File: src/rtl/sha_msg_loader.sv
// SHA-256 message RAM writer: streams message bytes into a byte-wide RAM
// port at sequential addresses, then appends 0x80, zero fill and the 64-bit
// big-endian bit length, and reports the resulting 512-bit block count.
module sha_msg_loader #(
  parameter int unsigned ADDR_W  = 10,
  parameter int unsigned MAX_LEN = 1015
) (
  input  logic              clk,
  input  logic              rst_n,
  input  logic              start,
  input  logic              empty_msg,
  input  logic              in_valid,
  input  logic [7:0]        in_data,
  input  logic              in_last,
  output logic              in_ready,
  output logic              ram_we,
  output logic [ADDR_W-1:0] ram_waddr,
  output logic [7:0]        ram_wdata,
  output logic              busy,
  output logic              done,
  output logic              overflow,
  output logic [4:0]        num_blocks,
  output logic [ADDR_W-1:0] msg_bytes
);

  // One extra bit so the padded size P (up to 2**ADDR_W) is representable.
  localparam int unsigned PW = ADDR_W + 1;

  typedef enum logic [2:0] {
    S_IDLE,
    S_LOAD,
    S_PAD80,
    S_PADZ,
    S_PADLEN,
    S_DROP,
    S_DONE
  } state_t;

  state_t            state_q, state_d;
  logic [ADDR_W-1:0] count_q, count_d;
  logic [ADDR_W-1:0] len_q, len_d;
  logic [3:0]        pidx_q, pidx_d;
  logic              we_q, we_d;
  logic [ADDR_W-1:0] waddr_q, waddr_d;
  logic [7:0]        wdata_q, wdata_d;
  logic              ovf_q, ovf_d;
  logic [4:0]        nblk_q, nblk_d;
  logic [ADDR_W-1:0] mbytes_q, mbytes_d;

  logic [PW-1:0]     len_p8;
  logic [PW-1:0]     nblk_w;
  logic [PW-1:0]     pad_end;
  logic [PW-1:0]     zlast;
  logic [63:0]       bitlen;
  logic [5:0]        len_shift;
  logic [7:0]        len_byte;

  // Padding geometry derived from the latched message length.
  always_comb begin
    len_p8    = PW'(len_q) + PW'(8);
    nblk_w    = (len_p8 >> 6) + PW'(1);
    pad_end   = nblk_w << 6;
    zlast     = pad_end - PW'(9);
    bitlen    = 64'({len_q, 3'b000});
    len_shift = {3'd7 - pidx_q[2:0], 3'b000};
    len_byte  = 8'(bitlen >> len_shift);
  end

  // Next-state and datapath control.
  always_comb begin
    state_d  = state_q;
    count_d  = count_q;
    len_d    = len_q;
    pidx_d   = pidx_q;
    we_d     = 1'b0;
    waddr_d  = waddr_q;
    wdata_d  = wdata_q;
    ovf_d    = ovf_q;
    nblk_d   = nblk_q;
    mbytes_d = mbytes_q;
    in_ready = 1'b0;

    case (state_q)
      S_IDLE, S_DONE: begin
        if (start) begin
          count_d  = '0;
          len_d    = '0;
          pidx_d   = '0;
          ovf_d    = 1'b0;
          nblk_d   = '0;
          mbytes_d = '0;
          state_d  = empty_msg ? S_PAD80 : S_LOAD;
        end
      end
      S_LOAD: begin
        in_ready = 1'b1;
        if (in_valid) begin
          if (count_q == ADDR_W'(MAX_LEN)) begin
            ovf_d   = 1'b1;
            state_d = in_last ? S_DONE : S_DROP;
          end else begin
            we_d    = 1'b1;
            waddr_d = count_q;
            wdata_d = in_data;
            count_d = count_q + 1'b1;
            if (in_last) begin
              len_d   = count_q + 1'b1;
              state_d = S_PAD80;
            end
          end
        end
      end
      S_PAD80: begin
        we_d    = 1'b1;
        waddr_d = count_q;
        wdata_d = 8'h80;
        count_d = count_q + 1'b1;
        state_d = (len_q[5:0] == 6'd55) ? S_PADLEN : S_PADZ;
      end
      S_PADZ: begin
        we_d    = 1'b1;
        waddr_d = count_q;
        wdata_d = 8'h00;
        count_d = count_q + 1'b1;
        if (PW'(count_q) == zlast) state_d = S_PADLEN;
      end
      S_PADLEN: begin
        // Eight length writes, then one idle cycle so done rises the cycle
        // after the final write is presented. The address is not advanced
        // past the last byte so it never wraps at full capacity.
        if (!pidx_q[3]) begin
          we_d    = 1'b1;
          waddr_d = count_q;
          wdata_d = len_byte;
          pidx_d  = pidx_q + 1'b1;
          if (pidx_q != 4'd7) count_d = count_q + 1'b1;
        end else begin
          nblk_d   = 5'(nblk_w);
          mbytes_d = len_q;
          state_d  = S_DONE;
        end
      end
      S_DROP: begin
        in_ready = 1'b1;
        if (in_valid && in_last) state_d = S_DONE;
      end
      default: state_d = S_IDLE;
    endcase
  end

  // State and registered output update.
  always_ff @(posedge clk or negedge rst_n) begin
    if (!rst_n) begin
      state_q  <= S_IDLE;
      count_q  <= '0;
      len_q    <= '0;
      pidx_q   <= '0;
      we_q     <= 1'b0;
      waddr_q  <= '0;
      wdata_q  <= '0;
      ovf_q    <= 1'b0;
      nblk_q   <= '0;
      mbytes_q <= '0;
    end else begin
      state_q  <= state_d;
      count_q  <= count_d;
      len_q    <= len_d;
      pidx_q   <= pidx_d;
      we_q     <= we_d;
      waddr_q  <= waddr_d;
      wdata_q  <= wdata_d;
      ovf_q    <= ovf_d;
      nblk_q   <= nblk_d;
      mbytes_q <= mbytes_d;
    end
  end

  // Status decode from the state register.
  always_comb begin
    busy = (state_q == S_LOAD) || (state_q == S_PAD80) || (state_q == S_PADZ) ||
           (state_q == S_PADLEN) || (state_q == S_DROP);
    done = (state_q == S_DONE);
  end

  assign ram_we     = we_q;
  assign ram_waddr  = waddr_q;
  assign ram_wdata  = wdata_q;
  assign overflow   = ovf_q;
  assign num_blocks = nblk_q;
  assign msg_bytes  = mbytes_q;

endmodule

File: config.mk
export PLATFORM = ihp-sg13g2
export DESIGN_NAME = sha_msg_loader
export DESIGN_NICKNAME = d
export VERILOG_FILES = /design/src/rtl/sha_msg_loader.sv
export SDC_FILE = /design/constraint.sdc
export NUM_CORES = 1
export LEC_CHECK = 0
export ABC_CLOCK_PERIOD_IN_PS = 1900
export BUFFER_PORTS_ARGS = -buffer_cell sg13g2_buf_2
export CORE_MARGIN = 20
export CORE_UTILIZATION = 39
export CTS_BUF_LIST = sg13g2_buf_4
export CTS_CLUSTER_SIZE = 5
export DETAILED_ROUTE_END_ITERATION = 8
export PLACE_DENSITY_LB_ADDON = 0.08
export SYNTH_ARGS = -nofsm -noshare
export SYNTH_HDL_FRONTEND = slang
export SYNTH_SLANG_ARGS = --single-unit
File: constraint.sdc
create_clock -name clk -period 1.9 [get_ports clk]
set_clock_uncertainty 0.1 [all_clocks]
set_input_delay 0.38 -clock clk [delete_from_list [all_inputs] [get_ports clk]]
set_output_delay 0.38 -clock clk [all_outputs]
set_load 0.005 [all_outputs]
-- Word-level counts from Yosys, hierarchy flattened
Index checks and enable logic that the tools add are counted.
- word-level logic and storage cells: 108
- output and inout port bits: 38
- input port bits: 14
- bits in registers: 62
- mux-type cells: 46
- $add $sub $neg: 6
- equal/unequal tests: 21
- shifts and indexed selects: 1
- reductions and logical operators: 23
- operator list (kind ; count):
    10-bit two-way mux ; 12
    10-bit case mux with 2 select lines ; 2
    10-bit case mux with 4 select lines ; 1
    8-bit case mux with 4 select lines ; 1
    10-bit case mux with 3 select lines ; 1
    3-bit two-way mux ; 8
    8-bit two-way mux ; 3
    2-bit inequality test (second input constant) ; 10
    3-bit case mux with 6 select lines ; 1
    13-bit by 6-bit >> shifter with 8-bit output ; 1
    4-bit AND reduction ; 3
    6-bit AND reduction ; 2
    10-bit by 4-bit adder with 11-bit output (second input constant) ; 1
    10-bit by 11-bit equality test with 1-bit output ; 1
    11-bit by 4-bit subtractor with 11-bit output (second input constant) ; 1
    10-bit by 1-bit adder with 10-bit output (second input constant) ; 1
    10-bit equality test (second input constant) ; 1
    5-bit two-way mux ; 2
    5-bit case mux with 2 select lines ; 1
    3-bit equality test (second input constant) ; 3
    4-bit two-way mux ; 2
    4-bit case mux with 2 select lines ; 1
    4-bit nonzero test ; 2
    1-bit two-way mux ; 7
    20 further kinds ; 29

-- Depth between registers and ports, before layout
Gate-level depths: netlist of the first run.
- depth in word-level cells: 6
- mapped depth: 9
- mapped depth without buffers: 6

-- Least setup slack after synthesis of the first run
Ideal clock, no wire load.
- path type: in2reg
- start: input in_valid
- end: register count_q[8]
- setup slack: 0.524 ns
- library setup time: 0.128 ns
- stages: 7
- buffers on the path: 1
- arrival: 1.149 ns
- required time: 1.672 ns
- cell sequence: and2_1 nor3_1 a21oi_1 and4_1 buf_2 nand3_1 a22oi_1
- cells in the longest elaborated chain, start to end: 2
- ends and longest elaborated chain (element ; line ; RTL):
    from (decl) ; 12 ; input logic in_valid,
    2-bit inequality test (no source line) ; - ;
    6-bit AND reduction (no source line) ; - ;
    to (signal assigned) ; 166 ; count_q <= count_d;
    to (decl) ; 40 ; logic [ADDR_W-1:0] count_q, count_d;
Every way passes these cells.
A chain may end at the register's enable or synchronous reset.

-- Worst setup path after layout of the first run
- start: register count_q[8]
- end: register wdata_q[2] (netlist: ram_wdata[2])
- cells in the longest elaborated chain, start to end: 3
- ends and longest elaborated chain (element ; line ; RTL):
    10-bit equality test ; 98 ; if (count_q == ADDR_W'(MAX_LEN)) begin
    2-bit inequality test (no source line) ; - ;
    4-bit AND reduction (no source line) ; - ;
    to (signal assigned) ; 171 ; wdata_q <= wdata_d;
    to (decl) ; 45 ; logic [7:0] wdata_q, wdata_d;
Every way passes these cells.

==> metrics.md, run 1 <==
| Metric | Value |
|---|---|
| Die Ht | 162 um |
| # hold bufs at CTS | 0 |
| Gr ovfl total | 0 |
| Bufs and invs on worst path | 2 |
| Commonest cells after routing, fill and taps aside | dfrbpq_1, buf_2, buf_1 |
| Vias in the first global route | 2943 |
| PD cells | around 680 mW/mm^2 |
| CP required | just under 2000 ps |
| Worst path top cell family by delay | simple AND/OR/NAND/NOR gates |
| Result of the run | finished, violations left |
| Via density | 6.09 |
| Clock Latency Late Sink | ~280 ps |
| # rows | 31 |
| Final Hold Fails | 0 |
| Worst path slowest cell | or4_1 |
| Crit path top cell by count | buf_1 |
| Deepest level of the CTS H-tree | 4 |
| Setup_tns | 0 ps |
| Post-synth top area cell | dfrbpq_1 |
| DR iter-0 viols | around 130 |
| Max_slew headroom | between 80% and 90% |
| CTS resizes | 0 |
| Clock Tree Root | buf_4 |
| Clk pin slew, worst setup/hold paths | ~40 ps |
| CP Cell Sequence | nand4_1, or4_1, a21oi_2, o21ai_1, buf_1, buf_1, nor2_1, a21oi_1 |
| CTS tree | built |
| DPL Wire Length | 9210 um |
| # diodes | 0 |
| Yosys reg bits | 62 |
| Area grow syn2layout | 14.7% |
| Final number of setup-violating endpoints | 0 |
| Failing checks | max-fanout violations |
| Type of the most critical hold path | flip-flop to flip-flop |
| Cells after Synth | between 300 and 400 |
| Worst setup SP type | flip-flop |
| Port Buf Inserts | a little over 50 |
| Fin crit share | 88.5% |
| Total detailed-routing wirelength | between 10000 and 15000 um |
| Min Tclk post-route | between 1500 and 2000 ps |
| Yosys warns | 1 |
| WL Metal3 | 5870 um |
| Drt pass-1 iters | 4 |
| Max-fanout violation count | 1 |
| Leak Pwr | 500 nW |
| Routed Antenna Nets | 0 |
| Die area | 0.0263 mm^2 |
| Routed via count | 2703 |
| Slew @ Worst Pin | 302 ps |
| Commonest non-fill, non-tap cell in the layout | dfrbpq_1 |
| # IOs | 52 |
| Post-route cell area | 0.00668 mm^2 |
| Avg Inst Size Synth | around 17 um^2 |
| # Max-Cap Violations | 0 |
| Mapped Area | 0.00582 mm^2 |
| Critical Path Max Stage Delay | ~260 ps |
| WL Metal2 | ~5700 um |
| Dominant cells by area after synthesis | dfrbpq_1, a22oi_1, a21oi_1 |
| Max clock buf depth | 2 |
| WL per Instance | roughly 26 um |
| # clock sinks | just over 60 |
| Tap cell count | 0 |
| Placed inst area | 0.00642 mm^2 |
| Core ar. | around 0.014 mm^2 |
| Total CTS buffers | 17 |
| Post-synth top area share | ~52% |
| Largest net degree at the start of global routing | 17 |
| Layout cell share with drive strength beyond 1 | approximately 17% |
| DIE WIDTH | 162 um |
| WP data arrival | approximately 1700 ps |
| DRC violations left | 0 |
| Fmax | 0.595 GHz |
| Initial antenna violation count | 0 |
| Yosys cell types | 31 |
| First-pass GRT wire length | about 19000 um |
| RSZ-0062 raised after global routing | no |
| CP Capture Type | flip-flop |
| Crit Path Category | flip-flop to flip-flop |
| VDD IR-drop max | 8.37 mV |
| Metal4 wire length | roughly 100 um |
| Slack of the worst reg-to-reg path | 220 ps |
| Initial core utilization | about two fifths |
| GRT Resource Usage Total | under 10% |
| Syn_nets | around 360 |
| Critical path peak fanout | 8 |
| Postcts setup bufs | 0 |
| Final Slew Violations | 0 |
| GPL Wtd Cong | 0.496 |
| Post-synth top flop | dfrbpq_1 |
| Register area share after synthesis | a little over half |
| # nets final | roughly 460 |
## cells by family (layout without fill, tap and decap cells)
kind of cell           after synthesis  count (layout)  synth area share (%)
multiplexers                        16              16                  4.99
AND/OR/NAND/NOR                    109             109                  16.4
flip-flops                          62              62                  52.2
AO/OA/AOI/OAI                       93              93                  15.7
buffers and inverters               51             146                  6.24
XOR/XNOR                            18              18                  4.49
## Yosys cell counts (2+ instances only)
master,number
nand3_1,8
xor2_1,5
buf_4,2
a22oi_1,29
buf_8,2
o21ai_1,26
nor2_1,21
mux2_1,16
nand2b_1,10
nand4_1,6
and4_1,3
xnor2_1,13
a221oi_1,2
buf_1,9
or2_1,2
nor2b_1,5
dfrbpq_1,62
buf_2,4
nand2_1,33
and2_1,7
a21oi_1,34
nor3_1,8
inv_1,34
## final timing paths
kind / startpoint / to / cells after the start
hold / removal: num_blocks[0]$_DFFE_PN0P_ / num_blocks[0]$_DFFE_PN0P_ / 2
setup reg to reg: count_q[8]$_DFFE_PN0P_ / ram_wdata[2]$_DFFE_PN0P_ / 8
min in group asynchronous: rst_n / count_q[2]$_DFFE_PN0P_ / 1
max in group asynchronous: rst_n / msg_bytes[8]$_DFFE_PN0P_ / 3
hold reg to reg: num_blocks[0]$_DFFE_PN0P_ / num_blocks[0]$_DFFE_PN0P_ / 2
setup / recovery: count_q[8]$_DFFE_PN0P_ / ram_wdata[2]$_DFFE_PN0P_ / 8
## layout make-up
class / instances / area [um^2]
Sequential cell: 62 / 3040
Multi-Input combinational cell: 236 / 2420
Inverter: 34 / 185
Clock buffer: 17 / 247
Clock inverter: 2 / 10.9
Timing Repair Buffer: 93 / 777
Fill cell: 880 / 7610
## worst register-to-register path: cells and delay by family, from the launching register on
kind,cells,stage delay [ps]
AOI/OAI and AO/OA,3,260
buffers and inverters,2,360
and+or+nand+nor,3,590
DFF,1,250
## report_power, final
part,internal (mW),switching [mW]
sequential,2.28,0.181
clock,0.328,0.309
combinational,0.612,0.795
total,3.22,1.29
## metrics by stage
stage,setup slack (ps),utilization (%),std cells,hold WS [ps],power (mW)
after CTS,225,46.7,444,186,4.54
after global routing,93.8,46.7,444,201,4.77
final,219,46.7,444,186,4.51
after detailed placement,225,44.9,425,174,3.90
after floorplan,524,-,349,168,3.45
after global placement,213,44.9,425,175,3.90
## registers in the layout, indices dropped and copies added (netlist names)
name,cells
len_q,10
ram_wdata,8
state_q,3
overflow,1
count_q,10
num_blocks,5
ram_we,1
msg_bytes,10
pidx_q,4
ram_waddr,10
## layer usage
metal	part of all wire [%]	GRT usage, %	up-vias
Metal2	49	14.0	1224
Metal3	50	11.2	26
Metal4	0.89	0	0
Metal1	-	-	1453
Metal5	0	0	-
No activity file was read; power rests on OpenSTA's default activity.
==> inputs of run 2 (changes only) <==
--- a/config.mk
+++ b/config.mk
@@ -5,7 +5,7 @@
 export SDC_FILE = /design/constraint.sdc
 export NUM_CORES = 1
 export LEC_CHECK = 0
-export ABC_CLOCK_PERIOD_IN_PS = 1900
+export ABC_CLOCK_PERIOD_IN_PS = 1700
 export BUFFER_PORTS_ARGS = -buffer_cell sg13g2_buf_2
 export CORE_MARGIN = 20
 export CORE_UTILIZATION = 39
==> constraint.sdc (replaced) <==
create_clock -name clk -period 1.7 [get_ports clk]
set_clock_uncertainty 0.1 [all_clocks]
set_input_delay 0.34 -clock clk [delete_from_list [all_inputs] [get_ports clk]]
set_output_delay 0.34 -clock clk [all_outputs]
set_load 0.005 [all_outputs]
==> run 2 against run 1 <==
  * The run still ends with max-fanout violations unresolved
  * Cell count is 2.0% higher
  * Non-clock buffer count is 9 higher
  * Setup slack worse by 33 ps
  * Count of clock-buffer cells in the layout stayed put
  * Total power is 13% higher
  * Sequential power is 11% higher
  * Critical path type unchanged
  * Critical endpoint is now ram_wdata[1]$_DFFE_PN0P_
  * Largest cell class unchanged
  * Highest routed layer unchanged
==> metrics.md, run 2 (same netlist as run 1, synthesis figures left out) <==
| Metric | Value |
|---|---|
| Setup_tns | 0 ps (unchanged) |
| # rows | 31 (unchanged) |
| Worst path top cell family by delay | simple AND/OR/NAND/NOR gates (unchanged) |
| Clk pin slew, worst setup/hold paths | 40 ps (about the same) |
| Drt pass-1 iters | 4 (unchanged) |
| Setup WS pre-CTS | 124 ps (was 225 ps) |
| Max_slew headroom | 87.3% (was 87.9%) |
| Postcts setup bufs | 0 (unchanged) |
| Result of the run | finished, violations left (unchanged) |
| Initial core utilization | 40.7% (unchanged) |
| # hold bufs at CTS | 0 (unchanged) |
| VDD IR-drop max | 10.2 mV (was 8.37 mV) |
| Vias in the first global route | 2947 (was 2943) |
| Area grow syn2layout | 16.2% (was 14.7%) |
| Total detailed-routing wirelength | 11800 um (was 11700 um) |
| DR iter-0 viols | 112 (was 128) |
| CP Capture Type | flip-flop (unchanged) |
| Overall Power | 5.10 mW (was 4.51 mW) |
| Routed via count | 2750 (was 2703) |
| GRT Resource Usage Total | 6.25% (was 6.24%) |
| Fill cells | 877 (was 880) |
| Layout cell share with drive strength beyond 1 | 17.0% (was 17.1%) |
| Deepest level of the CTS H-tree | 4 (unchanged) |
| Via density | 6.07 (was 6.09) |
| Largest net degree at the start of global routing | 17 (unchanged) |
| Die area | 0.0263 mm^2 (unchanged) |
| First-pass GRT wire length | 18500 um (was 18600 um) |
| WP data arrival | 1570 ps (was 1730 ps) |
| # nets final | 467 (was 458) |
| RSZ-0062 raised after global routing | no (unchanged) |
| Max-fanout violation count | 1 (unchanged) |
| Type of the most critical hold path | primary input to flip-flop (was flip-flop to flip-flop) |
| Setup slack after layout | 187 ps (was 219 ps) |
| Slew @ Worst Pin | 319 ps (was 302 ps) |
| CTS tree | built (unchanged) |
| Inst Count DP | 434 (was 425) |
| Fin crit share | 89.0% (was 88.5%) |
| DPL Wire Length | 9280 um (was 9210 um) |
| Worst setup SP type | flip-flop (unchanged) |
| GPL Wtd Cong | 0.502 (was 0.496) |
| CTS resizes | 0 (unchanged) |
| Die Ht | 162 um (unchanged) |
| PD cells | 754 mW/mm^2 (was 675 mW/mm^2) |
| CP Cell Sequence | nand3_1, or4_1, a21oi_2, o21ai_1, buf_1, nor2_1, a21oi_1 (was nand4_1, or4_1, a21oi_2, o21ai_1, buf_1, buf_1, nor2_1, a21oi_1) |
| # clock sinks | 62 (unchanged) |
| CP required | 1760 ps (was 1950 ps) |
| Routed Antenna Nets | 0 (unchanged) |
| DRC violations left | 0 (unchanged) |
| Final Hold Fails | 0 (unchanged) |
| Bufs and invs on worst path | 1 (was 2) |
| # IOs | 52 (unchanged) |
| Crit Path Category | flip-flop to flip-flop (unchanged) |
| DIE WIDTH | 162 um (unchanged) |
| Commonest non-fill, non-tap cell in the layout | dfrbpq_1 (unchanged) |
| Clock Latency Late Sink | 280 ps (about the same) |
| Failing checks | max-fanout violations (unchanged) |
| Gr ovfl total | 0 (unchanged) |
| # diodes | 0 (unchanged) |
| Leak Pwr | 495 nW (was 500 nW) |
| Final Instance Count excl. Fillers | 453 (was 444) |
| Total CTS buffers | 17 (unchanged) |
| Max clock buf depth | 2 (unchanged) |
| WL per Instance | 26.0 um (was 26.3 um) |
| Critical path peak fanout | 8 (unchanged) |
| Tap cell count | 0 (unchanged) |
| Core ar. | 0.0143 mm^2 (unchanged) |
| Min Tclk post-route | 1510 ps (was 1680 ps) |
| Initial antenna violation count | 0 (unchanged) |
| # Max-Cap Violations | 0 (unchanged) |
| Placed inst area | 0.00651 mm^2 (was 0.00642 mm^2) |
| Clock Tree Root | buf_4 (unchanged) |
| Port Buf Inserts | 51 (unchanged) |
| Worst path slowest cell | or4_1 (unchanged) |
| Commonest cells after routing, fill and taps aside | dfrbpq_1, buf_2, buf_1 (unchanged) |
| Post-route cell area | 0.00676 mm^2 (was 0.00668 mm^2) |
| Final Slew Violations | 0 (unchanged) |
| Final number of setup-violating endpoints | 0 (unchanged) |
| Critical Path Max Stage Delay | 300 ps (was 260 ps) |
| Fmax | 0.661 GHz (was 0.595 GHz) |
run 2: worst min-delay path: cells and delay by family:
kind                   cells  cell delay (ps)
AOI/OAI and AO/OA          2              130
buffers and inverters      1               60
run 2: worst paths after layout:
path                                                 from                        end  slack (ps)  cells after the start
worst max register to register     count_q[2]$_DFFE_PN0P_   ram_wdata[1]$_DFFE_PN0P_         190                      7
min in group asynchronous                           rst_n       len_q[4]$_DFFE_PN0P_         190                      1
worst min register to register  num_blocks[4]$_DFFE_PN0P_  num_blocks[4]$_DFFE_PN0P_         180                      2
max in group asynchronous                           rst_n   ram_wdata[6]$_DFFE_PN0P_         830                      3
worst max-delay path               count_q[2]$_DFFE_PN0P_   ram_wdata[1]$_DFFE_PN0P_         190                      7
worst min-delay path                           in_data[6]   ram_wdata[6]$_DFFE_PN0P_         180                      3
run 2: area by class of cell:
| class | count | area, um^2 | share of cell area, % |
|---|---|---|---|
| flip-flops and latches | 62 | 3040 | 44.9 |
| multi-input cells | 236 | 2420 | 35.8 |
| inverters | 34 | 185 | 2.74 |
| clock inverters | 2 | 10.9 | 0.161 |
| clock buffers | 17 | 247 | 3.65 |
| repair buffers | 102 | 864 | 12.8 |
run 2: layer usage:
layer,global-route usage [%],wire [um],up-vias
Metal5,0,0,-
Metal4,0,62,0
Metal3,11.2,5910,25
Metal2,14.1,5820,1259
Metal1,-,-,1466
run 2: stage by stage:
| stage | hold slack, ps | util (%) |
|---|---|---|
| finish | 177 | 47.3 |
| global route | 154 | 47.3 |
| CTS | 162 | 47.3 |
| detailed placement | 175 | 45.5 |
| global placement | 171 | 45.5 |
| floorplan | 168 | - |
run 2: power breakdown:
part	switching (mW)	internal [mW]
registers	0.193	2.55
clock network	0.341	0.366
logic	0.920	0.730
==> inputs of run 3 (changes only) <==
--- a/config.mk
+++ b/config.mk
@@ -9,7 +9,7 @@
 export BUFFER_PORTS_ARGS = -buffer_cell sg13g2_buf_2
 export CORE_MARGIN = 20
 export CORE_UTILIZATION = 39
-export CTS_BUF_LIST = sg13g2_buf_4
+export CTS_BUF_LIST = sg13g2_buf_8 sg13g2_buf_16
 export CTS_CLUSTER_SIZE = 5
 export DETAILED_ROUTE_END_ITERATION = 8
 export PLACE_DENSITY_LB_ADDON = 0.08
==> run 3 against run 2 <==
  * The run still ends with max-fanout violations unresolved
  * Sequential power is essentially flat
  * Flip-flop and latch count is the same
  * Fmax shrank 1.4%
  * First-iteration DRC count shrank 3.6%
  * Largest power group unchanged
==> metrics.md, run 3 (same netlist as run 1, synthesis figures left out) <==
| Metric | Value |
|---|---|
| Result of the run | finished, violations left (unchanged) |
| Failing checks | max-fanout violations (unchanged) |
| Initial core utilization | 40.7% (unchanged) |
| Clk pin slew, worst setup/hold paths | 30 ps (was 40 ps) |
| Deepest level of the CTS H-tree | 4 (unchanged) |
| Worst path slowest cell | or4_1 (unchanged) |
| Initial antenna violation count | 0 (unchanged) |
| Setup slack after layout | 166 ps (was 187 ps) |
| DIE WIDTH | 162 um (unchanged) |
| Max clock buf depth | 2 (unchanged) |
| Total detailed-routing wirelength | 11900 um (was 11800 um) |
| # hold bufs at CTS | 0 (unchanged) |
| Max_slew headroom | 85.8% (was 87.3%) |
| Routed via count | 2745 (was 2750) |
| DR iter-0 viols | 108 (was 112) |
| # diodes | 0 (unchanged) |
| Largest net degree at the start of global routing | 17 (unchanged) |
| Die area | 0.0263 mm^2 (unchanged) |
| Leak Pwr | 481 nW (was 495 nW) |
| DRC violations left | 0 (unchanged) |
| VDD IR-drop max | 12.1 mV (was 10.2 mV) |
| CP required | 1770 ps (was 1760 ps) |
| Final Hold Fails | 0 (unchanged) |
| Commonest cells after routing, fill and taps aside | dfrbpq_1, buf_2, buf_1 (unchanged) |
| GRT Resource Usage Total | 6.33% (was 6.25%) |
| Clock Tree Root | buf_8 (was buf_4) |
| Commonest non-fill, non-tap cell in the layout | dfrbpq_1 (unchanged) |
| WL Metal2 | 5880 um (was 5820 um) |
| Bufs and invs on worst path | 1 (unchanged) |
| # rows | 31 (unchanged) |
| Final Slew Violations | 0 (unchanged) |
| Crit Path Category | flip-flop to flip-flop (unchanged) |
| Metal4 wire length | 87 um (was 62 um) |
| Min Tclk post-route | 1530 ps (was 1510 ps) |
| RSZ-0062 raised after global routing | no (unchanged) |
| CP Cell Sequence | nand3_1, or4_1, a21oi_2, o21ai_1, buf_1, nor2_1, a21oi_1 (unchanged) |
| Core ar. | 0.0143 mm^2 (unchanged) |
| Postcts setup bufs | 0 (unchanged) |
| # IOs | 52 (unchanged) |
| Setup_tns | 0 ps (unchanged) |
| WL Metal3 | 5900 um (was 5910 um) |
| Total CTS buffers | 17 (unchanged) |
| Max-fanout violation count | 1 (unchanged) |
| Tap cell count | 0 (unchanged) |
| CP Capture Type | flip-flop (unchanged) |
| WP data arrival | 1600 ps (was 1570 ps) |
| Critical Path Max Stage Delay | 300 ps (about the same) |
| Die Ht | 162 um (unchanged) |
| Fmax | 0.652 GHz (was 0.661 GHz) |
| GPL Wtd Cong | 0.502 (unchanged) |
| Via density | 6.06 (was 6.07) |
| WL per Instance | 26.2 um (was 26.0 um) |
| Setup WS pre-CTS | 124 ps (unchanged) |
| Worst setup SP type | flip-flop (unchanged) |
| Slew @ Worst Pin | 355 ps (was 319 ps) |
| Type of the most critical hold path | primary input to flip-flop (unchanged) |
| Fin crit share | 90.2% (was 89.0%) |
| CTS resizes | 0 (unchanged) |
| # clock sinks | 62 (unchanged) |
| First-pass GRT wire length | 18600 um (was 18500 um) |
| Area grow syn2layout | 24.8% (was 16.2%) |
| Worst path top cell family by delay | simple AND/OR/NAND/NOR gates (unchanged) |
| CTS tree | built (unchanged) |
| Clock Latency Late Sink | 290 ps (was 280 ps) |
| Routed Antenna Nets | 0 (unchanged) |
| # nets final | 467 (unchanged) |
| Layout cell share with drive strength beyond 1 | 17.0% (unchanged) |
| Gr ovfl total | 0 (unchanged) |
| Final number of setup-violating endpoints | 0 (unchanged) |
| Vias in the first global route | 2942 (was 2947) |
| Drt pass-1 iters | 4 (unchanged) |
| Critical path peak fanout | 8 (unchanged) |
| PD cells | 873 mW/mm^2 (was 754 mW/mm^2) |
| DPL Wire Length | 9280 um (unchanged) |
| # Max-Cap Violations | 0 (unchanged) |
| Port Buf Inserts | 51 (unchanged) |
run 3: cell count changes in the layout (fill, tap and decap cells not counted):
cell,change
buf_16,+16
buf_4,-17
buf_8,+1
run 3: power breakdown:
group | switching [mW] | total, mW | internal, mW
clock | 0.529 | 1.94 | 1.41
sequential | 0.195 | 2.75 | 2.56
combinational | 0.920 | 1.65 | 0.730
total | 1.64 | 6.34 | 4.70
run 3: path summary, 6_finish.rpt:
kind / cells after the start / from / endpoint / slack [ps]
min: 3 / in_data[6] / ram_wdata[6]$_DFFE_PN0P_ / 160
max in group asynchronous: 3 / rst_n / ram_wdata[5]$_DFFE_PN0P_ / 840
max: 7 / count_q[2]$_DFFE_PN0P_ / ram_wdata[1]$_DFFE_PN0P_ / 170
min reg2reg: 2 / num_blocks[4]$_DFFE_PN0P_ / num_blocks[4]$_DFFE_PN0P_ / 180
min in group asynchronous: 1 / rst_n / len_q[4]$_DFFE_PN0P_ / 190
max reg2reg: 7 / count_q[2]$_DFFE_PN0P_ / ram_wdata[1]$_DFFE_PN0P_ / 170
run 3: tightest hold or removal path, cell delays in order:
cell and delay [ps]:
buf_2 60, a22oi_1 60, a21oi_1 70
run 3: layer usage:
metal | vias to the layer above | GRT usage, % | share of wire (%)
Metal5 | - | 0 | 0
Metal4 | 0 | 0 | 0.73
Metal3 | 25 | 11.1 | 50
Metal2 | 1257 | 14.6 | 50
Metal1 | 1463 | - | -
run 3: through the flow:
stage | hold slack (ps) | power (mW) | instances | utilization (%) | area [um^2]
detailed placement | 175 | 4.43 | 434 | 45.5 | 6510
global route | 148 | 6.66 | 453 | 50.9 | 7270
finish | 162 | 6.34 | 453 | 50.9 | 7270
global placement | 171 | 4.42 | 434 | 45.5 | 6510
floorplan | 168 | 3.86 | 349 | - | 5820
CTS | 149 | 6.39 | 453 | 50.9 | 7270
run 3: layout make-up:
class                      instances  area [um^2]
fill                             836         7020
sequential                        62         3040
multi-input combinational        236         2420
timing repair buffer             102          864
clock buffer                      17          749
inverter                          34          185
clock inverter                     2         10.9
